===== config.mk =====
export PLATFORM = ihp-sg13g2
export DESIGN_NAME = pending_priority_encoder_flat
export DESIGN_NICKNAME = d
export VERILOG_FILES = /design/src/rtl/pending_priority_encoder_pkg.sv /design/src/rtl/pending_priority_encoder_if.sv /design/src/rtl/pending_priority_encoder_comb.sv /design/src/rtl/pending_priority_encoder.sv /design/src/flat_wrapper.sv
export SDC_FILE = /design/constraint.sdc
export NUM_CORES = 1
export LEC_CHECK = 0
export ABC_AREA = 1
export BUFFER_PORTS_ARGS = -buffer_cell sg13g2_buf_2
export CELL_PAD_IN_SITES_DETAIL_PLACEMENT = 1
export CELL_PAD_IN_SITES_GLOBAL_PLACEMENT = 1
export CORE_UTILIZATION = 24
export CTS_BUF_LIST = sg13g2_buf_8
export CTS_CLUSTER_SIZE = 7
export DETAILED_ROUTE_END_ITERATION = 8
export MAX_ROUTING_LAYER = Metal4
export PLACE_DENSITY_LB_ADDON = 0.1
export SYNTH_ARGS = -nofsm -noshare
export SYNTH_HDL_FRONTEND = slang
export SYNTH_SLANG_ARGS = --single-unit

===== constraint.sdc =====
create_clock -name clk -period 1.7 [get_ports clk]
set_clock_uncertainty 0.05 [all_clocks]
set_input_delay 0.255 -clock clk [delete_from_list [all_inputs] [get_ports clk]]
set_output_delay 0.255 -clock clk [all_outputs]
set_load 0.01 [all_outputs]

===== src/rtl/pending_priority_encoder_pkg.sv =====
// Shared helpers for the pending priority encoder: index/count widths, popcount, round-robin mask.
// Pure functions only; no state, no handshake.
// Used at elaboration time (widths) and in combinational logic (popcount, mask).
package penc_pkg;

  localparam int MAX_N = 64;

  // Width needed to hold values 0..n-1, never less than 1.
  function automatic int idx_width(input int n);
    int w;
    w = 0;
    while ((1 << w) < n) w++;
    return (w < 1) ? 1 : w;
  endfunction

  // Width needed to hold values 0..n.
  function automatic int cnt_width(input int n);
    return idx_width(n + 1);
  endfunction

  function automatic logic [6:0] popcount(input logic [MAX_N-1:0] v);
    logic [6:0] c;
    c = '0;
    for (int i = 0; i < MAX_N; i++) c = c + 7'(v[i]);
    return c;
  endfunction

  // Bits strictly below the last granted index. A pointer of 0 yields an empty
  // mask, so the search falls back to the full vector and wraps to N-1.
  function automatic logic [MAX_N-1:0] rr_below_mask(input logic [5:0] ptr);
    return (64'd1 << ptr) - 64'd1;
  endfunction

endpackage


===== src/rtl/pending_priority_encoder_if.sv =====
// Request/grant bundle between request sources, the pending encoder and its consumer.
// master: the encoder side; slave: sources plus the consumer.
// Backpressure: the consumer holds ready low to keep q/valid stable.
interface pending_priority_encoder_if
  import penc_pkg::*;
#(
  parameter int N  = 10,
  parameter int W  = idx_width(N),
  parameter int CW = cnt_width(N)
);
  logic [N-1:0]  d;
  logic          ready;
  logic [W-1:0]  q;
  logic          valid;
  logic [N-1:0]  pending;
  logic [CW-1:0] count;
  logic          dup;

  modport master (
    input  d,
    input  ready,
    output q,
    output valid,
    output pending,
    output count,
    output dup
  );

  modport slave (
    output d,
    output ready,
    input  q,
    input  valid,
    input  pending,
    input  count,
    input  dup
  );

endinterface


===== src/rtl/pending_priority_encoder_comb.sv =====
// Combinational N-to-W highest-set-bit encoder with an any-bit-set flag.
// Latency: zero cycles (pure combinational).
// Backpressure: none; idx is 0 when no bit is set.
module priority_encoder_comb #(
  parameter int N = 10,
  parameter int W = 4
) (
  input  logic [N-1:0] req,
  output logic [W-1:0] idx,
  output logic         any
);

  // Ascending scan so the highest set bit is the last assignment to stick.
  always_comb begin
    idx = '0;
    any = 1'b0;
    for (int i = 0; i < N; i++) begin
      if (req[i]) begin
        idx = W'(i);
        any = 1'b1;
      end
    end
  end

endmodule


===== src/rtl/pending_priority_encoder.sv =====
// Sticky pending-request register drained one index per valid/ready accept; optional PENC_ROUND_ROBIN_EN.
// Latency: d[i] in cycle t shows as pending/valid in cycle t+1; q/valid/count are combinational from pending.
// Backpressure: ready low holds the pending set; new requests keep accumulating and repeats raise dup.
module pending_priority_encoder
  import penc_pkg::*;
#(
  parameter int N = 10
) (
  input  logic                       clk,
  input  logic                       rst,
  pending_priority_encoder_if.master bus
);

  localparam int W  = idx_width(N);
  localparam int CW = cnt_width(N);

  logic [N-1:0] p_q;
  logic         dup_q;
  logic [W-1:0] win_idx;
  logic         win_any;
  logic         accept;
  logic [N-1:0] grant;

`ifdef PENC_ROUND_ROBIN_EN
  logic [W-1:0] ptr_q;
  logic [N-1:0] p_below;
  logic [W-1:0] lo_idx;
  logic         lo_any;
  logic [W-1:0] all_idx;
  logic         all_any;

  assign p_below = p_q & N'(rr_below_mask(6'(ptr_q)));

  priority_encoder_comb #(.N(N), .W(W)) u_enc_lo (
    .req (p_below),
    .idx (lo_idx),
    .any (lo_any)
  );

  priority_encoder_comb #(.N(N), .W(W)) u_enc_all (
    .req (p_q),
    .idx (all_idx),
    .any (all_any)
  );

  // Nothing below the pointer means the search wraps to the top of the vector.
  assign win_idx = lo_any ? lo_idx : all_idx;
  assign win_any = all_any;

  always_ff @(posedge clk) begin
    if (rst) begin
      ptr_q <= '0;
    end else if (accept) begin
      ptr_q <= win_idx;
    end
  end
`else
  priority_encoder_comb #(.N(N), .W(W)) u_enc (
    .req (p_q),
    .idx (win_idx),
    .any (win_any)
  );
`endif

  assign accept = win_any && bus.ready;
  assign grant  = accept ? ({{(N-1){1'b0}}, 1'b1} << win_idx) : '0;

  // A request landing on its own grant cycle re-sets the bit: d wins over the clear.
  always_ff @(posedge clk) begin
    if (rst) begin
      p_q   <= '0;
      dup_q <= 1'b0;
    end else begin
      p_q   <= (p_q & ~grant) | bus.d;
      dup_q <= |(bus.d & p_q & ~grant);
    end
  end

  assign bus.q       = win_idx;
  assign bus.valid   = win_any;
  assign bus.pending = p_q;
  assign bus.count   = CW'(popcount(64'(p_q)));
  assign bus.dup     = dup_q;

endmodule


===== src/flat_wrapper.sv =====
// flat-port wrapper written by rule: the top's interface ports become plain ports
module pending_priority_encoder_flat import penc_pkg::*;
#(
  parameter int N = 10
)
  (clk, rst, bus_d, bus_ready, bus_q, bus_valid, bus_pending, bus_count, bus_dup);
  pending_priority_encoder_if #(.N(N)) bus_i ();
  input  logic clk;
  input  logic rst;
  input wire logic [$bits(bus_i.d)-1:0] bus_d;
  input wire logic [$bits(bus_i.ready)-1:0] bus_ready;
  output wire logic [$bits(bus_i.q)-1:0] bus_q;
  output wire logic [$bits(bus_i.valid)-1:0] bus_valid;
  output wire logic [$bits(bus_i.pending)-1:0] bus_pending;
  output wire logic [$bits(bus_i.count)-1:0] bus_count;
  output wire logic [$bits(bus_i.dup)-1:0] bus_dup;
  assign bus_i.d = bus_d;
  assign bus_i.ready = bus_ready;
  assign bus_q = bus_i.q;
  assign bus_valid = bus_i.valid;
  assign bus_pending = bus_i.pending;
  assign bus_count = bus_i.count;
  assign bus_dup = bus_i.dup;
  pending_priority_encoder #(.N(N)) u_core (.clk(clk), .rst(rst), .bus(bus_i));
endmodule

===== ihp-sg13g2_excerpts/config.mk =====
# Some lines of ihp-sg13g2/config.mk
# The design's config.mk overrides what is set with ?=.
export DONT_USE_CELLS += \
sg13g2_lgcp_1 \
sg13g2_sighold \
sg13g2_slgcp_1 \
sg13g2_dfrbp_2
export IO_PLACER_V ?= Metal2
export IO_PLACER_H ?= Metal3
export MIN_ROUTING_LAYER    ?= Metal2
export MAX_ROUTING_LAYER    ?= Metal5

===== ihp-sg13g2_excerpts/tech.lef =====
# Some lines of ihp-sg13g2/lef/sg13g2_tech.lef
LAYER Metal1
  TYPE ROUTING ;
  DIRECTION HORIZONTAL ;
  PITCH 0.42 ;
  WIDTH 0.16 ;
END Metal1
LAYER Metal2
  TYPE ROUTING ;
  DIRECTION VERTICAL ;
  PITCH 0.48 ;
  WIDTH 0.20 ;
END Metal2
LAYER Metal3
  TYPE ROUTING ;
  DIRECTION HORIZONTAL ;
  PITCH 0.42 ;
  WIDTH 0.20 ;
END Metal3
LAYER Metal4
  TYPE ROUTING ;
  DIRECTION VERTICAL ;
  PITCH 0.48 ;
  WIDTH 0.20 ;
END Metal4
LAYER Metal5
  TYPE ROUTING ;
  DIRECTION HORIZONTAL ;
  PITCH 0.42 ;
  WIDTH 0.20 ;
END Metal5
# Some lines of ihp-sg13g2/lef/sg13g2_stdcell.lef
SITE CoreSite
  CLASS CORE ;
  SIZE 0.48 BY 3.78 ;
END CoreSite

===== ihp-sg13g2_excerpts/setRC.tcl =====
# Some lines of ihp-sg13g2/setRC.tcl
# Resistance in kohm and capacitance in pF, per um of wire. Final timing uses extracted values instead.
set_layer_rc -layer Metal2 -resistance 2.53519E-03 -capacitance 1.69121E-04
set_layer_rc -layer Metal3 -resistance 1.54329E-03 -capacitance 1.82832E-04
set_layer_rc -layer Metal4 -resistance 6.31424E-04 -capacitance 1.66454E-04
set_layer_rc -layer Metal5 -resistance 6.84051E-04 -capacitance 8.57431E-05
set_wire_rc -signal -resistance 2.07259E-03 -capacitance 1.73072E-04
set_wire_rc -clock -resistance 2.48603E-03 -capacitance 1.44812E-04

===== ihp-sg13g2_excerpts/cells.lib =====
/* Excerpt of the cell library that the flow read, with its values unchanged. It holds, for a
   selection of cell families, the type with the most total area after synthesis (run 1). It also
   covers part of the worst setup path after synthesis (run 1). Delay tables are given for some arcs
   of that path, cut to the rows and columns near its slews and loads. Further tables are examples,
   with their first few index points only. Other cells, attributes and tables are omitted. */
/* ihp-sg13g2/lib/sg13g2_stdcell_typ_1p20V_25C.lib */
library (sg13g2_stdcell_typ_1p20V_25C) {
  delay_model : table_lookup;
  capacitive_load_unit (1,pf);
  leakage_power_unit : "1pW";
  time_unit : "1ns";
  voltage_unit : "1V";
  nom_temperature : 25;
  nom_voltage : 1.2;
  operating_conditions (sg13g2_stdcell_typ_1p20V_25C) {
    process : 1;
    temperature : 25;
    voltage : 1.2;
  }
  power_lut_template (POWER_7x7ds1) {
    variable_1 : input_transition_time;
    variable_2 : total_output_net_capacitance;
  }
  lu_table_template (TIMING_DELAY_7x7ds1) {
    variable_1 : input_net_transition;
    variable_2 : total_output_net_capacitance;
  }
  power_lut_template (passive_POWER_7x1ds1) {
    variable_1 : input_transition_time;
  }
  cell (sg13g2_a21oi_1) {
    area : 9.072;
    cell_leakage_power : 114.477;
    pin (Y) {
      direction : "output";
      function : "!((A1*A2)+B1)";
    }
    pin (A1) {
      direction : "input";
      capacitance : 0.00301392;
    }
    pin (A2) {
      direction : "input";
      capacitance : 0.00304949;
    }
    pin (B1) {
      direction : "input";
      capacitance : 0.00287829;
    }
  }
  cell (sg13g2_and2_1) {
    area : 9.072;
    pin (X) {
      direction : "output";
      function : "(A*B)";
      timing () {
        related_pin : "A";
        timing_sense : positive_unate;
        timing_type : combinational;
        cell_rise (TIMING_DELAY_7x7ds1) {
          index_1 ("0.0186, 0.0966, 0.174");
          index_2 ("0.001, 0.0234");
          values ( \
            "0.0662975, 0.135082", \
            "0.0984872, 0.168245", \
            "0.119611, 0.190195" \
          );
        }
      }
    }
    pin (A) {
      direction : "input";
      capacitance : 0.00254256;
    }
    pin (B) {
      direction : "input";
      capacitance : 0.00253612;
    }
  }
  cell (sg13g2_dfrbpq_1) {
    area : 48.9888;
    cell_leakage_power : 510.516;
    pin (Q) {
      direction : "output";
      function : "IQ";
      timing () {
        related_pin : "CLK";
        timing_sense : non_unate;
        timing_type : rising_edge;
        cell_rise (TIMING_DELAY_7x7ds1) {
          index_1 ("0.0186, 0.0966");
          index_2 ("0.001, 0.0234, 0.039");
          values ( \
            "0.156312, 0.221556, 0.264872", \
            "0.193883, 0.259702, 0.303134" \
          );
        }
      }
    }
    pin (CLK) {
      direction : "input";
      capacitance : 0.00276968;
      internal_power () {
        rise_power (passive_POWER_7x1ds1) {
          index_1 ("0.0186, 0.0966, 0.174");
          values ( \
            "0.0110468, 0.0106605, 0.0106869" \
          );
        }
      }
    }
    pin (D) {
      direction : "input";
      capacitance : 0.00141962;
    }
    pin (RESET_B) {
      direction : "input";
      capacitance : 0.00508666;
    }
    ff (IQ,IQN) {
      clear : "RESET_B'";
      clocked_on : "CLK";
      next_state : "D";
    }
  }
  cell (sg13g2_inv_1) {
    area : 5.4432;
    cell_leakage_power : 63.0032;
    pin (Y) {
      direction : "output";
      function : "!(A)";
    }
    pin (A) {
      direction : "input";
      capacitance : 0.00286745;
    }
  }
  cell (sg13g2_inv_4) {
    area : 10.8864;
    pin (Y) {
      direction : "output";
      function : "!(A)";
      timing () {
        related_pin : "A";
        timing_sense : negative_unate;
        timing_type : combinational;
        cell_fall (TIMING_DELAY_7x7ds1) {
          index_1 ("0.0186, 0.0966, 0.174");
          index_2 ("0.001, 0.0936, 0.156");
          values ( \
            "0.0162646, 0.0721143, 0.106943", \
            "0.0319803, 0.117677, 0.155566", \
            "0.0399339, 0.151627, 0.196367" \
          );
        }
      }
    }
    pin (A) {
      direction : "input";
      capacitance : 0.0112211;
    }
  }
  cell (sg13g2_nand2_1) {
    area : 7.2576;
    cell_leakage_power : 81.2456;
    pin (Y) {
      direction : "output";
      function : "!(A*B)";
    }
    pin (A) {
      direction : "input";
      capacitance : 0.00288593;
    }
    pin (B) {
      direction : "input";
      capacitance : 0.00297812;
    }
  }
  cell (sg13g2_nand2_2) {
    area : 10.8864;
    pin (Y) {
      direction : "output";
      function : "!(A*B)";
      timing () {
        related_pin : "A";
        timing_sense : negative_unate;
        timing_type : combinational;
        cell_rise (TIMING_DELAY_7x7ds1) {
          index_1 ("0.0186, 0.0966");
          index_2 ("0.001, 0.0468");
          values ( \
            "0.0204448, 0.0866931", \
            "0.0389719, 0.129352" \
          );
        }
      }
    }
    pin (A) {
      direction : "input";
      capacitance : 0.00559162;
    }
    pin (B) {
      direction : "input";
      capacitance : 0.00571313;
    }
  }
  cell (sg13g2_nor2_1) {
    area : 7.2576;
    cell_leakage_power : 82.9235;
    pin (Y) {
      direction : "output";
      function : "!(A+B)";
      internal_power () {
        related_pin : "B";
        rise_power (POWER_7x7ds1) {
          index_1 ("0.0186, 0.0966");
          index_2 ("0.001, 0.0234, 0.039");
          values ( \
            "0.00214703, 0.00254861, 0.00255102", \
            "0.00206685, 0.00230515, 0.00233929" \
          );
        }
      }
    }
    pin (A) {
      direction : "input";
      capacitance : 0.00304068;
    }
    pin (B) {
      direction : "input";
      capacitance : 0.00291906;
    }
  }
  cell (sg13g2_nor2b_2) {
    area : 12.7008;
    pin (Y) {
      direction : "output";
      function : "!(A+!B_N)";
      timing () {
        related_pin : "B_N";
        timing_sense : positive_unate;
        timing_type : combinational;
        cell_rise (TIMING_DELAY_7x7ds1) {
          index_1 ("0.0966, 0.174");
          index_2 ("0.001, 0.0468");
          values ( \
            "0.116584, 0.252127", \
            "0.14183, 0.278166" \
          );
        }
      }
    }
    pin (A) {
      direction : "input";
      capacitance : 0.00567165;
    }
    pin (B_N) {
      direction : "input";
      capacitance : 0.00268047;
    }
  }
  cell (sg13g2_xnor2_1) {
    area : 14.5152;
    pin (Y) {
      direction : "output";
      function : "!(A^B)";
      timing () {
        related_pin : "A";
        timing_sense : non_unate;
        timing_type : combinational;
        cell_rise (TIMING_DELAY_7x7ds1) {
          index_1 ("0.0186, 0.0966");
          index_2 ("0.001, 0.0234, 0.039");
          values ( \
            "0.0543961, 0.186415, 0.276347", \
            "0.0819378, 0.218583, 0.308879" \
          );
        }
      }
    }
    pin (A) {
      direction : "input";
      capacitance : 0.00562179;
    }
    pin (B) {
      direction : "input";
      capacitance : 0.00508831;
    }
  }
}

* Word-level counts from Yosys, hierarchy flattened
Index checks and enable logic that the tools add are counted.
** Operators by class
- Add/subtract/negate cells :: 9
- Shifts and indexed selects :: 1
- Muxes and demuxes :: 20
- Bitwise operators :: 5
- Reductions and logical operators :: 2
** Operator list (number)
- 4-bit by 1-bit adder with 4-bit output :: 8
- 4-bit two-way mux :: 8
- 10-bit bitwise AND :: 3
- 1-bit two-way mux :: 11
- 10-bit two-way mux :: 1
- 10-bit NOT :: 1
- 10-bit bitwise OR :: 1
- 10-bit OR reduction :: 1
- 1-bit by 4-bit << shifter with 10-bit output, first input constant :: 1
- 1-bit by 1-bit adder with 2-bit output :: 1
- 1-bit logical AND :: 1
** Storage, ports and cells
- Register bits after elaboration :: 11
- Bits of input ports :: 13
- Logic and storage cells :: 39

* Longest topological paths before layout
Gate-level depths: netlist (run 1).
- Depth after elaboration :: 15
- Mapped depth :: 21
- Mapped depth without buffers :: 21

* Cells and area by module
Synthesis (run 1) repeated with hierarchy kept, for this count alone.
** Unflattened totals
- Cells, all modules :: 164
- Area total of the unflattened synthesis :: 1816.2 sq um
** By module, submodules not included
- pending_priority_encoder :: instances 1, cells each 139, area an instance 1609.4 sq um, sequential area each 538.9 sq um
- priority_encoder_comb :: instances 1, cells each 25, area an instance 206.8 sq um, sequential area each 0.0 sq um

* Worst setup path after synthesis (run 1)
Ideal clock, no wire load.
- Path kind :: register to output
- Start :: reg u_core.p_q[1] (netlist: u_core.bus.pending[1])
- End :: out bus_count[2]
- Arrival time :: 1381 ps
- Required time :: 1395 ps
- Slack :: 14 ps
- Stages on the path, launching flop included :: 14
- Path buffers :: 0
- Cells stage by stage :: dfrbpq_1 inv_4 nand2_2 nand3_1 nand3_1 nand3_1 nand3_1 and2_1 xor2_1 xnor2_1 nor2b_2 nor2b_2 nor2b_2 nor2_1
** Between the ends
- Longest elaborated chain between the ends :: 9
** RTL lines
- start, declared :: line pending_priority_encoder.sv:17 : logic [N-1:0] p_q;
- start signal, assigned :: line pending_priority_encoder.sv:74 : p_q <= (p_q & ~grant) | bus.d;
- 1-bit by 1-bit adder with 2-bit output :: line pending_priority_encoder_pkg.sv:24 : for (int i = 0; i < MAX_N; i++) c = c + 7'(v[i]);
- 4-bit by 1-bit adder with 4-bit output (8 in a row) :: line pending_priority_encoder_pkg.sv:24
- end, declared :: line flat_wrapper.sv:15 : output wire logic [$bits(bus_i.count)-1:0] bus_count;
No other way between the ends.

* Worst setup path in the final report (run 1)
Ends and elaborated chain as after synthesis.

* The excerpt's cells in the synthesized netlist (run 1)
** Instances and area
- dfrbpq_1 :: number 11, area 538.9 sq um
- nor2_1 :: number 27, area 196.0 sq um
- nand2_1 :: number 22, area 159.7 sq um
- inv_1 :: number 21, area 114.3 sq um
- a21oi_1 :: number 8, area 72.6 sq um
- xnor2_1 :: number 3, area 43.5 sq um
- nor2b_2 :: number 3, area 38.1 sq um
- nand2_2 :: number 3, area 32.7 sq um
- inv_4 :: number 2, area 21.8 sq um
- and2_1 :: number 1, area 9.1 sq um
- other types (15) :: number 35, area 355.6 sq um
- all cells :: number 136, area 1582.1 sq um

* Worst setup path after synthesis (run 1), arc by arc
Ideal clock, no wire load.
** Start of the path
- Path kind :: register to output
- Clock arrival at the launching flip-flop :: 0.0000 ns
** Arcs
- dfrbpq_1 :: arc CLK -> Q, edges rise -> rise, input slew 0.0000 ns, output load 0.0333 pF, arc delay 0.2400 ns, arrival at the output 0.2400 ns
- inv_4 :: arc A -> Y, edges rise -> fall, input slew 0.1429 ns, output load 0.0086 pF, arc delay 0.0451 ns, arrival at the output 0.2852 ns
- nand2_2 :: arc A -> Y, edges fall -> rise, input slew 0.0320 ns, output load 0.0089 pF, arc delay 0.0357 ns, arrival at the output 0.3209 ns
- nand3_1 :: arc A -> Y, edges rise -> fall, input slew 0.0333 ns, output load 0.0086 pF, arc delay 0.0956 ns, arrival at the output 0.4164 ns
- nand3_1 :: arc B -> Y, edges fall -> rise, input slew 0.1039 ns, output load 0.0091 pF, arc delay 0.0880 ns, arrival at the output 0.5044 ns
- nand3_1 :: arc B -> Y, edges rise -> fall, input slew 0.0685 ns, output load 0.0082 pF, arc delay 0.1155 ns, arrival at the output 0.6199 ns
- nand3_1 :: arc B -> Y, edges fall -> rise, input slew 0.0955 ns, output load 0.0088 pF, arc delay 0.0841 ns, arrival at the output 0.7040 ns
- and2_1 :: arc A -> X, edges rise -> rise, input slew 0.0659 ns, output load 0.0087 pF, arc delay 0.1098 ns, arrival at the output 0.8138 ns
- xor2_1 :: arc B -> X, edges rise -> rise, input slew 0.0498 ns, output load 0.0080 pF, arc delay 0.1275 ns, arrival at the output 0.9413 ns
- xnor2_1 :: arc A -> Y, edges rise -> rise, input slew 0.0964 ns, output load 0.0084 pF, arc delay 0.1269 ns, arrival at the output 1.0682 ns
- nor2b_2 :: arc B_N -> Y, edges rise -> rise, input slew 0.1044 ns, output load 0.0088 pF, arc delay 0.1422 ns, arrival at the output 1.2104 ns
- nor2b_2 :: arc A -> Y, edges rise -> fall, input slew 0.0609 ns, output load 0.0055 pF, arc delay 0.0375 ns, arrival at the output 1.2479 ns
- nor2b_2 :: arc A -> Y, edges fall -> rise, input slew 0.0267 ns, output load 0.0130 pF, arc delay 0.0689 ns, arrival at the output 1.3168 ns
- nor2_1 :: arc B -> Y, edges rise -> fall, input slew 0.0726 ns, output load 0.0100 pF, arc delay 0.0643 ns, arrival at the output 1.3811 ns
** At the end point
- Arrival time :: 1.3811 ns
- Required time :: 1.3950 ns
- Slack :: 0.0139 ns

==> insert_results.sql, run 1 <==
INSERT INTO impl_metrics (metric_group, metric, value, unit) VALUES
('worst_setup_path', 'critical_path.n_buffers_inverters', '4', ''),
('worst_setup_path', 'path_cells', 'inv_4, nand2_2, nand3_1, nand3_1, nand3_1, buf_1, buf_1, and2_1, xor2_1, xnor2_1, nor2b_2, nor2b_2, nor2b_2, nor2_2, buf_2', ''),
('global_route', 'global_route_wire_length_before_repair', '7330', 'um'),
('global_route', 'grt_antenna_before_repair', '0', ''),
('clock_tree', 'worst_skew_pair.late_latency', '0.13', 'ns'),
('logic_synthesis', 'synth-warning-count', '1', ''),
('floorplan', 'initial_utilization', '24.7', '%'),
('finish', 'mostFrequentLayoutCell', 'buf_1', ''),
('worst_setup_path', 'worst-setup-path-type', 'reg -> out', ''),
('worst_setup_path', 'ff2ff_path_depth', '13', ''),
('timing', 'timing.final.setup_violations', '4', ''),
('logic_synthesis', 'summed_instance_area_of_the_synthesized_netlist', '0.00158', 'mm^2'),
('logic_synthesis', 'synth_seq_area_share', '34.1', '%'),
('floorplan', 'die-width', '116', 'um'),
('floorplan', 'tapCellCount', '0', ''),
('clock_tree', 'tritoncts_num_sinks', '11', ''),
('worst_setup_path', 'cp-end-kind', 'primary output', ''),
('worst_setup_path', 'crit_path_start_kind', 'register', ''),
('run_status', 'failed_checks', 'negative setup slack', ''),
('global_route', 'global_route.usage.total', '6.67', '%'),
('timing', 'maxSlewHeadroom', '91.4', '%'),
('floorplan', 'ioPinCount', '33', ''),
('worst_setup_path', 'crit_slowest_cell', 'dfrbpq_2', ''),
('clock_tree', 'post_cts_hold_buffer_count', '0', ''),
('worst_setup_path', 'critical-path-max-stage-delay', '0.21', 'ns'),
('routing', 'detailed_route_iter0_violations', '46', ''),
('global_route', 'number_of_global_route_vias_before_repair', '1150', ''),
('finish', 'layout-drive-gt1-share', '29.8', '%'),
('timing', 'setup_slack', '-0.264', 'ns'),
('timing', 'fin_crit', '1.96', 'ns'),
('routing', 'avgViaCountPerCell', '4.80', ''),
('worst_setup_path', 'path_max_fanout', '4', ''),
('finish', 'footprint_of_the_multi_input_gates', '954', 'um^2'),
('place', 'gp_routability_congestion', '0.605', ''),
('power_and_ir_drop', 'p_leak', '242', 'nW'),
('logic_synthesis', 'synth_cells', '136', ''),
('floorplan', 'num_rows', '21', ''),
('timing', 'hold_viol', '0', ''),
('hold_path', 'hold_class', 'in -> reg', ''),
('logic_synthesis', 'ys_dominant_reg_cell', 'dfrbpq_1', ''),
('worst_setup_path', 'r2r-end', 'u_core.bus.dup$_SDFF_PP0_', ''),
('worst_setup_path', 'critPathLaunch', 'u_core.bus.pending[1]$_SDFF_PP0_', ''),
('run_status', 'status', 'finished with violations', ''),
('floorplan', 'die_outline_area', '0.0135', 'mm^2'),
('worst_setup_path', 'critical-path-top-delay-family', 'simple AND/OR/NAND/NOR gates', ''),
('finish', 'layout.area.seq', '544', 'um^2'),
('hold_path', 'hold_path_depth', '2', ''),
('floorplan', 'placeableCoreArea', '0.00640', 'mm^2'),
('timing', 'grt_setup_unrepaired', 'yes', ''),
('clock_tree', 'ctsRootBufferMaster', 'buf_8', ''),
('routing', 'wl', '4660', 'um'),
('worst_setup_path', 'reg2reg_slack', '0.14', 'ns'),
('worst_setup_path', 'arrival', '1.66', 'ns'),
('place', 'port_buffers', '32', ''),
('clock_tree', 'cts_tree', 'done', ''),
('finish', 'finalInstanceArea', '0.00233', 'mm^2'),
('finish', 'n_antenna_cell', '0', ''),
('global_route', 'grt_remaining_overflow', '0', ''),
('power_and_ir_drop', 'maximum_vdd_drop', '4.15', 'mV'),
('timing', 'drv_fanout', '0', ''),
('worst_setup_path', 'cp.required', '1.39', 'ns'),
('routing', 'wire_per_inst', '21.7', 'um'),
('routing', 'route.vias.total', '1032', ''),
('routing', 'drt_pre_antenna_iters', '3', ''),
('place', 'dp_hpwl', '3730', 'um'),
('logic_synthesis', 'avgSynthCellArea', '11.6', 'um^2'),
('floorplan', 'floorplan.die.height', '116', 'um'),
('finish', 'finish.net_count', '229', ''),
('power_and_ir_drop', 'power.total', '0.000877', 'W'),
('timing', 'tightestPinTransition', '0.216', 'ns'),
('place', 'dpl-instance-area', '0.00208', 'mm^2');
[metal layers]
| layer | vias up | routed length, um | track usage, % |
|---|---|---|---|
| Metal1 | 590 | - | - |
| Metal2 | 430 | 2880 | 13.9 |
| Metal3 | 12 | 1660 | 6.11 |
| Metal4 | 0 | 122 | 0.176 |
| Metal5 | - | 0 | - |
[flip-flops by register name, indices dropped and copies added, names as in the netlist]
| signal | count |
|---|---|
| u_core.bus.pending | 10 |
| u_core.bus.dup | 1 |
[where the power goes]
group | switching, W | total, W | internal [W]
clock network | 0.0000684 | 0.000200 | 0.000132
logic | 0.000154 | 0.000292 | 0.000138
registers | 0.0000135 | 0.000384 | 0.000371
[stage by stage]
step / setup slack, ns / std cells / TNS [ns] / utilization [%]
2_1_floorplan: 0.0139 / 146 / 0 / -
4_1_cts: -0.204 / 211 / -0.755 / 35.6
5_1_grt: -0.442 / 215 / -1.68 / 36.4
6_report: -0.264 / 215 / -0.981 / 36.4
3_5_place_dp: -0.158 / 196 / -0.416 / 32.4
3_3_place_gp: -0.0778 / 196 / -0.168 / 32.4
[kinds of logic after synthesis]
logic type	count (synthesis)	share of synthesized area, %
compound gates	19	12.6
xor+xnor	4	3.67
buf+inv	24	9.06
flops	11	34.1
other cells	1	0.459
simple gates	77	40.1
[area by class of cell]
type | count | area share, %
Multi-Input combinational cell | 100 | 41.0
Clock inverter | 1 | 0.234
Tie cell | 11 | 3.43
Timing Repair Buffer | 66 | 23.1
Inverter | 23 | 5.92
Sequential cell | 11 | 23.4
Clock buffer | 3 | 3.04
[synthesized netlist by cell type, types with 2 or more instances]
cell type	count	area [um^2]
nor2_1	27	196
nand3_1	10	90.7
a21oi_1	8	72.6
nor2b_2	3	38.1
o21ai_1	5	45.4
nor2b_1	2	18.1
a21oi_2	3	43.5
inv_1	21	114
xnor2_1	3	43.5
nand4_1	2	21.8
nor3_1	4	36.3
nand2_2	3	32.7
dfrbpq_1	11	539
inv_4	2	21.8
nand2_1	22	160
[how the worst max path moves through the flow]
stage                         endpoint  slack, ns  cells after the start
after floorplan           bus_count[2]       0.01                     13
after global placement    bus_count[2]      -0.08                     16
after detailed placement  bus_count[2]      -0.16                     18
after CTS                 bus_count[2]      -0.20                     16
after global routing      bus_count[2]      -0.44                     18
final                     bus_count[2]      -0.26                     15
[what timing repair did]
item | in CTS | in global routing
pin swaps | 9 | 6
gates resized for setup | 13 | 5
setup buffers | 12 | 4
setup endpoints to repair | 4 | 5
Power figures use the tool's default switching activity.
==> run 2, diff against run 1 <==
- ABC_AREA: 1 -> default
- SYNTH_HIERARCHICAL: default -> 1
==> run 2 against run 1 <==
  * The run still ends with negative setup slack unresolved
  * Sequential cell count is the same
  * Global-route usage fell by 0.21 points
  * Clock power barely moved
  * Routed wire length shrank 0.49%
  * Sequential share of layout area fell by 0.12 points
  * Synthesized cell count increased by 4.4%
  * Count of clock-buffer cells in the layout did not move
  * Critical path depth is 6 lower
  * Power is 3.4% higher
  * Die area rose by 8.4%
  * Largest power group unchanged
==> insert_results.sql, run 2 <==
INSERT INTO impl_metrics (metric_group, metric, value, unit) VALUES
('worst_setup_path', 'cp-end-kind', 'primary output', ''),
('floorplan', 'die_outline_area', '0.0146', 'mm^2'),
('run_status', 'failed_checks', 'negative setup slack', ''),
('worst_setup_path', 'cp.required', '1.39', 'ns'),
('logic_synthesis', 'synth-warning-count', '5', ''),
('logic_synthesis', 'synth_seq_area_share', '30.4', '%'),
('global_route', 'grt_max_degree', '9', ''),
('finish', 'flow.area_growth_from_synthesis', '32.8', '%'),
('routing', 'total_drc_errors_in_the_routed_layout', '0', ''),
('worst_setup_path', 'critical-path-top-delay-family', 'XOR/XNOR gates', ''),
('clock_tree', 'numCtsBuffers', '3', ''),
('finish', 'final_core_utilization', '33.2', '%'),
('routing', 'route.vias.total', '1086', ''),
('timing', 'hold_viol', '0', ''),
('global_route', 'global_route_wire_length_before_repair', '7550', 'um'),
('timing', 'layout_worst_path_cycle_share', '101', '%'),
('logic_synthesis', 'avgSynthCellArea', '12.5', 'um^2'),
('routing', 'wl', '4640', 'um'),
('floorplan', 'tapCellCount', '0', ''),
('routing', 'detailed_route_iter0_violations', '64', ''),
('logic_synthesis', 'netlist.area_leader.share', '30.4', '%'),
('place', 'gp_routability_congestion', '0.593', ''),
('clock_tree', 'post_cts_hold_buffer_count', '0', ''),
('logic_synthesis', 'synth_cells', '142', ''),
('logic_synthesis', 'ys_dominant_reg_cell', 'dfrbpq_1', ''),
('timing', 'drv_fanout', '0', ''),
('routing', 'wire_per_inst', '22.3', 'um'),
('floorplan', 'initial_utilization', '25.0', '%'),
('worst_setup_path', 'critical_path.n_buffers_inverters', '1', ''),
('power_and_ir_drop', 'power.total', '0.000906', 'W'),
('clock_tree', 'worst_skew_pair.late_latency', '0.12', 'ns'),
('finish', 'mostFrequentLayoutCell', 'buf_2', ''),
('worst_setup_path', 'arrival', '1.42', 'ns'),
('power_and_ir_drop', 'power.density', '385', 'mW/mm^2'),
('timing', 'tightestPinTransition', '0.208', 'ns'),
('floorplan', 'placeableCoreArea', '0.00711', 'mm^2'),
('floorplan', 'ioPinCount', '33', ''),
('worst_setup_path', 'crit_slowest_cell', 'dfrbpq_2', ''),
('worst_setup_path', 'path_cells', 'xnor2_1, xnor2_1, o21ai_1, nand4_1, xor2_1, nand2b_1, a21o_1, xor2_1, buf_2', ''),
('worst_setup_path', 'crit_path_start_kind', 'register', ''),
('power_and_ir_drop', 'maximum_vdd_drop', '1.19', 'mV'),
('worst_setup_path', 'critical-path-max-stage-delay', '0.19', 'ns'),
('timing', 'grt_setup_unrepaired', 'yes', ''),
('routing', 'drt_pre_antenna_iters', '4', ''),
('clock_tree', 'ctsRootBufferMaster', 'buf_8', ''),
('routing', 'avgViaCountPerCell', '5.22', ''),
('floorplan', 'num_rows', '22', ''),
('clock_tree', 'cts_tree', 'done', ''),
('timing', 'slew_viol_final', '0', ''),
('logic_synthesis', 'summed_instance_area_of_the_synthesized_netlist', '0.00177', 'mm^2'),
('finish', 'final_cell_mix', 'buf_2, buf_1, nor2_1', ''),
('timing', 'maxSlewHeadroom', '91.7', '%'),
('hold_path', 'hold_path_depth', '2', ''),
('floorplan', 'die-width', '121', 'um'),
('run', 'max-cap-violations', '0', ''),
('finish', 'number_of_flip_flops_in_the_largest_register', '10', ''),
('finish', 'n_antenna_cell', '0', ''),
('run_status', 'status', 'finished with violations', ''),
('timing', 'setup_slack', '-0.0205', 'ns'),
('place', 'port_buffers', '32', ''),
('logic_synthesis', 'synth.area.top_cells', 'dfrbpq_1, nor2_1, xnor2_1', ''),
('routing', 'antenna_violating_nets_post_route', '0', ''),
('clock_tree', 'clk_path_buf_depth', '2', ''),
('hold_path', 'hold_class', 'in -> reg', ''),
('clock_tree', 'count_of_h_tree_levels_built_during_cts', '1', ''),
('clock_tree', 'tritoncts_num_sinks', '11', ''),
('worst_setup_path', 'timing.critical_path.depth', '9', ''),
('worst_setup_path', 'path_max_fanout', '5', ''),
('finish', 'layout-drive-gt1-share', '23.6', '%'),
('timing', 'fin_crit', '1.72', 'ns'),
('global_route', 'global_route.usage.total', '6.46', '%'),
('clock_tree', 'clock_slew_at_the_register_clock_pins_of_the_worst_setup_and_hold_paths', '0.03', 'ns'),
('global_route', 'grt_antenna_before_repair', '0', ''),
('power_and_ir_drop', 'p_leak', '287', 'nW'),
('floorplan', 'floorplan.die.height', '121', 'um'),
('global_route', 'grt_remaining_overflow', '0', ''),
('logic_synthesis', 'synth_most_common_cell', 'nor2_1', ''),
('logic_synthesis', 'synth.lib_cells_used.distinct', '28', ''),
('logic_synthesis', 'register_bit_count_reported_by_yosys', '11', ''),
('global_route', 'number_of_global_route_vias_before_repair', '1172', ''),
('place', 'dp_hpwl', '3940', 'um'),
('logic_synthesis', 'synth_top_cells_by_count', 'nor2_1, a21oi_1, o21ai_1', ''),
('worst_setup_path', 'ff2ff_path_depth', '11', ''),
('worst_setup_path', 'worst-setup-path-type', 'reg -> out', ''),
('timing', 'timing.final.setup_violations', '1', ''),
('timing', 'maxClockFrequency', '0.581', 'GHz'),
('logic_synthesis', 'netlist.top_cell.by_area', 'dfrbpq_1', ''),
('finish', 'finish.net_count', '222', '');
## run 2: logic make-up after synthesis
group                  synth area share, %
AO/OA/AOI/OAI                         20.9
XOR/XNOR                              9.82
buffers and inverters                 6.95
flip-flops                            30.4
other                                0.409
AND/OR/NAND/NOR                       31.6
## run 2: cell type report
class                           count  area (um^2)
Clock buffer                        3         70.8
Tie cell                           11         79.8
Sequential cell                    11          548
Timing Repair Buffer               57          479
Inverter                           12         65.3
Clock inverter                      1         5.44
Fill cell                         555         4750
Multi-Input combinational cell    113         1110
## run 2: layer usage
metal   wire (um)  vias up  global-route usage (%)  part of all wire (%)
Metal1          -      611                       -                     -
Metal4         31        0                       0                  0.67
Metal2       2880      468                    13.2                    62
Metal3       1730        7                    6.29                    37
Metal5          0        -                       -                     0
## run 2: report_power, final
group / internal [W] / switching, W / total [W]
Combinational: 0.000154 / 0.000172 / 0.000326
Sequential: 0.000372 / 0.0000114 / 0.000383
Clock: 0.000132 / 0.0000651 / 0.000197
## run 2: final timing paths
| kind | start | end | slack (ns) |
|---|---|---|---|
| max | u_core/bus.pending[3]$_SDFF_PP0_ | bus_count[2] | -0.02 |
| min reg2reg | u_core/bus.pending[4]$_SDFF_PP0_ | u_core/bus.pending[4]$_SDFF_PP0_ | 0.32 |
| min | rst | u_core/bus.pending[0]$_SDFF_PP0_ | 0.23 |
| max reg2reg | u_core/bus.pending[1]$_SDFF_PP0_ | u_core/bus.dup$_SDFF_PP0_ | 0.04 |
## run 2: through the flow
step	area (um^2)	hold WS [ns]	instances	TNS, ns	setup slack [ns]
2_1_floorplan	1850	0.258	152	0	0.0934
6_report	2360	0.232	208	-0.0205	-0.0205
4_1_cts	2360	0.227	209	-0.0229	-0.0229
3_5_place_dp	2220	0.316	198	0	0.0288
5_1_grt	2360	0.235	208	-0.470	-0.154
3_3_place_gp	2220	0.306	198	0	0.0366
## run 2: repair_timing
| action | CTS | global route |
|---|---|---|
| setup buffers | 7 | 0 |
| endpoints found under the setup margin | 3 | 4 |
| pin swaps | 6 | 3 |
| gates resized for setup | 6 | 2 |
## run 2: worst reg2reg max path, stage by stage (launching register included)
cell	delay (ns)
dfrbpq_1	0.18
buf_1	0.16
nor2b_1	0.11
o21ai_1	0.09
nand2_1	0.10
or2_1	0.15
o21ai_1	0.15
inv_1	0.06
a22oi_1	0.13
nand4_1	0.15
a221oi_1	0.13
a21oi_1	0.09
==> run 3, diff against run 2 <==
- RECOVER_POWER: default -> 100
- SYNTH_HIERARCHICAL: 1 -> default
==> run 3 against run 2 <==
  * Highest routed layer unchanged
  * Routed wire length up 28%
  * Sequential share of layout area fell by 3.8 points
  * The flow still finishes with violations (negative setup slack)
  * Setup slack worse by 0.12 ns
  * Register-to-register slack better by 0.07 ns
  * First-iteration DRC count decreased by 14%
  * Largest power group unchanged
  * Global-route usage is 0.15 points higher
==> insert_results.sql, run 3 <==
INSERT INTO impl_metrics (metric_group, metric, value, unit) VALUES
('timing', 'tightestPinTransition', '0.265', 'ns'),
('timing', 'fin_crit', '1.84', 'ns'),
('place', 'dp_hpwl', '4750', 'um'),
('worst_setup_path', 'crit_slowest_cell', 'dfrbpq_2', ''),
('global_route', 'grt_remaining_overflow', '0', ''),
('clock_tree', 'count_of_h_tree_levels_built_during_cts', '1', ''),
('power_and_ir_drop', 'p_switching', '0.000271', 'W'),
('power_and_ir_drop', 'power.total', '0.000931', 'W'),
('finish', 'footprint_of_the_multi_input_gates', '0.00133', 'mm^2'),
('logic_synthesis', 'synth_top_cells_by_count', 'nor2_1, inv_1, a21oi_1', ''),
('run_status', 'status', 'finished with violations', ''),
('power_and_ir_drop', 'p_leak', '371', 'nW'),
('clock_tree', 'tritoncts_num_sinks', '11', ''),
('global_route', 'globalRoutemetal4Util', '0.165', '%'),
('logic_synthesis', 'register_bit_count_reported_by_yosys', '11', ''),
('logic_synthesis', 'ys_dominant_reg_cell', 'dfrbpq_1', ''),
('hold_path', 'hold_path_depth', '3', ''),
('floorplan', 'die_outline_area', '0.0171', 'mm^2'),
('finish', 'n_antenna_cell', '0', ''),
('global_route', 'grt_antenna_before_repair', '0', ''),
('routing', 'drt_pre_antenna_iters', '4', ''),
('routing', 'antenna_violating_nets_post_route', '0', ''),
('place', 'dpl-instance-area', '0.00257', 'mm^2'),
('clock_tree', 'clock_slew_at_the_register_clock_pins_of_the_worst_setup_and_hold_paths', '0.03', 'ns'),
('clock_tree', 'numCtsBuffers', '3', ''),
('timing', 'setup_slack', '-0.143', 'ns'),
('run', 'max-cap-violations', '0', ''),
('hold_path', 'hold_path_end', 'u_core.bus.pending[0]$_SDFF_PP0_', ''),
('logic_synthesis', 'post_synth_and_or_nand_nor_area_fraction', '30.0', '%'),
('routing', 'total_drc_errors_in_the_routed_layout', '0', ''),
('floorplan', 'ioPinCount', '33', ''),
('worst_setup_path', 'ff2ff_path_depth', '10', ''),
('clock_tree', 'cts_tree', 'done', ''),
('finish', 'number_of_flip_flops_in_the_largest_register', '10', ''),
('worst_setup_path', 'worst-setup-path-type', 'reg -> out', ''),
('worst_setup_path', 'path_cells', 'buf_1, nand4_1, a21oi_2, nor2_1, a22oi_1, buf_1, o21ai_1, a221oi_1, xor2_1, buf_2', ''),
('worst_setup_path', 'crit_path_start_kind', 'register', ''),
('power_and_ir_drop', 'power.density', '330', 'mW/mm^2'),
('place', 'gp_routability_congestion', '0.603', ''),
('power_and_ir_drop', 'internal_dissipation', '0.000660', 'W'),
('floorplan', 'placeableCoreArea', '0.00903', 'mm^2'),
('logic_synthesis', 'synth_most_common_cell', 'nor2_1', ''),
('global_route', 'globalRoute.busiestLayer', 'Metal2', ''),
('routing', 'wl', '5920', 'um'),
('worst_setup_path', 'critical-path-max-stage-delay', '0.22', 'ns'),
('timing', 'layout_worst_path_cycle_share', '108', '%'),
('logic_synthesis', 'synth_xor_xnor_area_share', '7.89', '%'),
('worst_setup_path', 'critical-path-top-cell-by-count', 'buf_1', ''),
('power_and_ir_drop', 'swShare', '29.1', '%'),
('finish', 'nFillCells', '727', ''),
('logic_synthesis', 'synth.lib_cells_used.distinct', '32', ''),
('routing', 'detailed_route_iter0_violations', '55', ''),
('finish', 'layout-drive-gt1-share', '15.9', '%'),
('global_route', 'metal2_usage', '12.9', '%'),
('place', 'port_buffers', '32', ''),
('timing', 'timing.final.setup_violations', '3', ''),
('worst_setup_path', 'arrival', '1.54', 'ns'),
('timing', 'drv_fanout', '0', ''),
('logic_synthesis', 'synth-warning-count', '1', ''),
('hold_path', 'hold_class', 'in -> reg', ''),
('clock_tree', 'worst_skew_pair.late_latency', '0.13', 'ns'),
('worst_setup_path', 'cp-end-kind', 'primary output', ''),
('worst_setup_path', 'cp.required', '1.39', 'ns'),
('worst_setup_path', 'timing.rr.start', 'u_core.bus.pending[9]$_SDFF_PP0_', ''),
('global_route', 'gr-usage-metal3', '6.71', '%'),
('logic_synthesis', 'synth_seq_area_share', '24.4', '%'),
('global_route', 'grt_max_degree', '9', ''),
('hold_path', 'worstHoldStart', 'bus_d[0]', ''),
('timing', 'grt_setup_unrepaired', 'yes', ''),
('routing', 'wire_per_inst', '22.9', 'um'),
('worst_setup_path', 'r2r-end', 'u_core.bus.dup$_SDFF_PP0_', ''),
('timing', 'hold_viol', '0', ''),
('timing', 'maxSlewHeadroom', '89.4', '%'),
('power_and_ir_drop', 'sequential_fraction_of_design_power', '41.6', '%'),
('logic_synthesis', 'netlist.area_leader.share', '24.4', '%'),
('clock_tree', 'clk_path_buf_depth', '2', ''),
('logic_synthesis', 'avgSynthCellArea', '12.8', 'um^2'),
('logic_synthesis', 'synth-compound-area-share', '20.2', '%'),
('run_status', 'failed_checks', 'negative setup slack', ''),
('finish', 'layout.area.seq', '548', 'um^2'),
('floorplan', 'num_rows', '25', ''),
('logic_synthesis', 'summed_instance_area_of_the_synthesized_netlist', '0.00221', 'mm^2'),
('finish', 'finalInstanceArea', '0.00282', 'mm^2'),
('timing', 'slew_viol_final', '0', ''),
('worst_setup_path', 'path_max_fanout', '7', ''),
('logic_synthesis', 'synth.area.top_cells', 'dfrbpq_1, nor2_1, a21oi_1', ''),
('timing', 'maxClockFrequency', '0.543', 'GHz'),
('logic_synthesis', 'synth_cells', '172', ''),
('floorplan', 'floorplan.die.height', '131', 'um'),
('global_route', 'global_route.usage.total', '6.61', '%'),
('logic_synthesis', 'post_synth_mux_area_share', '1.64', '%'),
('global_route', 'number_of_global_route_vias_before_repair', '1566', ''),
('floorplan', 'die-width', '131', 'um'),
('floorplan', 'tapCellCount', '0', ''),
('floorplan', 'initial_utilization', '24.5', '%'),
('power_and_ir_drop', 'power_frac_comb', '36.6', '%'),
('finish', 'flow.area_growth_from_synthesis', '27.9', '%'),
('finish', 'final_cell_mix', 'buf_1, nor2_1, buf_2', ''),
('global_route', 'global_route_wire_length_before_repair', '9530', 'um'),
('routing', 'route.vias.total', '1421', ''),
('logic_synthesis', 'synth_comb_area_leader', 'simple AND/OR/NAND/NOR gates', ''),
('finish', 'finish.net_count', '272', ''),
('power_and_ir_drop', 'maximum_vdd_drop', '1.47', 'mV'),
('clock_tree', 'post_cts_hold_buffer_count', '0', ''),
('worst_setup_path', 'reg2reg_slack', '0.11', 'ns'),
('finish', 'mostFrequentLayoutCell', 'buf_1', ''),
('routing', 'avgViaCountPerCell', '5.51', ''),
('clock_tree', 'ctsRootBufferMaster', 'buf_8', ''),
('power_and_ir_drop', 'pwr-share-clk', '21.8', '%'),
('logic_synthesis', 'netlist.top_cell.by_area', 'dfrbpq_1', '');
-- run 3: layer usage --
layer | wire, um | part of all wire (%)
Metal2 | 3430 | 58
Metal5 | 0 | 0
Metal4 | 65 | 1.1
Metal3 | 2420 | 41
-- run 3: power by group through the flow --
stage          combinational, W  clock (W)  sequential, W
2_1_floorplan          0.000216          0       0.000384
3_3_place_gp           0.000313          0       0.000388
3_5_place_dp           0.000318          0       0.000388
4_1_cts                0.000335   0.000209       0.000389
5_1_grt                0.000381   0.000221       0.000391
6_report               0.000341   0.000203       0.000388
-- run 3: repair_timing --
action,4_1_cts,5_1_grt
gates resized for setup,13,2
setup buffers,11,12
pin swaps,18,13
endpoints found under the hold margin,0,0
endpoints found under the setup margin,3,5
-- run 3: layout make-up --
type                       count  area share, %
timing repair buffer          84           24.5
inverter                      18           3.47
clock buffer                   3           2.51
sequential                    11           19.4
tie                           11           2.83
clock inverter                 1          0.193
multi-input combinational    130           47.1
-- run 3: worst max-delay path: cells and delay by family, from the launching register on --
| kind | cells | cell delay [ns] |
|---|---|---|
| buffers and inverters | 3 | 0.30 |
| XOR/XNOR | 1 | 0.15 |
| AND/OR/NAND/NOR | 2 | 0.19 |
| AO/OA/AOI/OAI | 4 | 0.54 |
| flip-flops | 1 | 0.22 |
-- run 3: worst max-delay path by stage --
stage | to | start | slack, ns
global placement | bus_count[3] | u_core.bus.pending[9]$_SDFF_PP0_ | -0.07
detailed placement | bus_count[3] | u_core.bus.pending[9]$_SDFF_PP0_ | -0.08
CTS | bus_count[2] | u_core.bus.pending[9]$_SDFF_PP0_ | -0.12
finish | bus_count[2] | u_core.bus.pending[9]$_SDFF_PP0_ | -0.14
floorplan | bus_count[2] | u_core.bus.pending[6]$_SDFF_PP0_ | 0.09
global route | bus_count[3] | u_core.bus.pending[9]$_SDFF_PP0_ | -0.29
-- run 3: cell families (layout without fill, tap and decap cells) --
kind of cell / count (synthesis) / count (layout)
AND/OR/NAND/NOR: 73 / 73
multiplexers: 2 / 2
AO/OA/AOI/OAI: 43 / 43
other: 1 / 11
flip-flops: 11 / 11
buffers and inverters: 30 / 106
XOR/XNOR: 12 / 12
-- run 3: stage by stage --
| stage | hold WS, ns | std cells | TNS [ns] | setup WS, ns | utilization, % |
|---|---|---|---|---|---|
| after floorplan | 0.258 | 182 | 0 | 0.0872 | - |
| after global placement | 0.306 | 232 | -0.123 | -0.0684 | 28.4 |
| after detailed placement | 0.304 | 232 | -0.151 | -0.0841 | 28.4 |
| after CTS | 0.243 | 246 | -0.309 | -0.125 | 30.6 |
| after global routing | 0.250 | 258 | -0.934 | -0.293 | 31.3 |
| final | 0.244 | 258 | -0.377 | -0.143 | 31.3 |
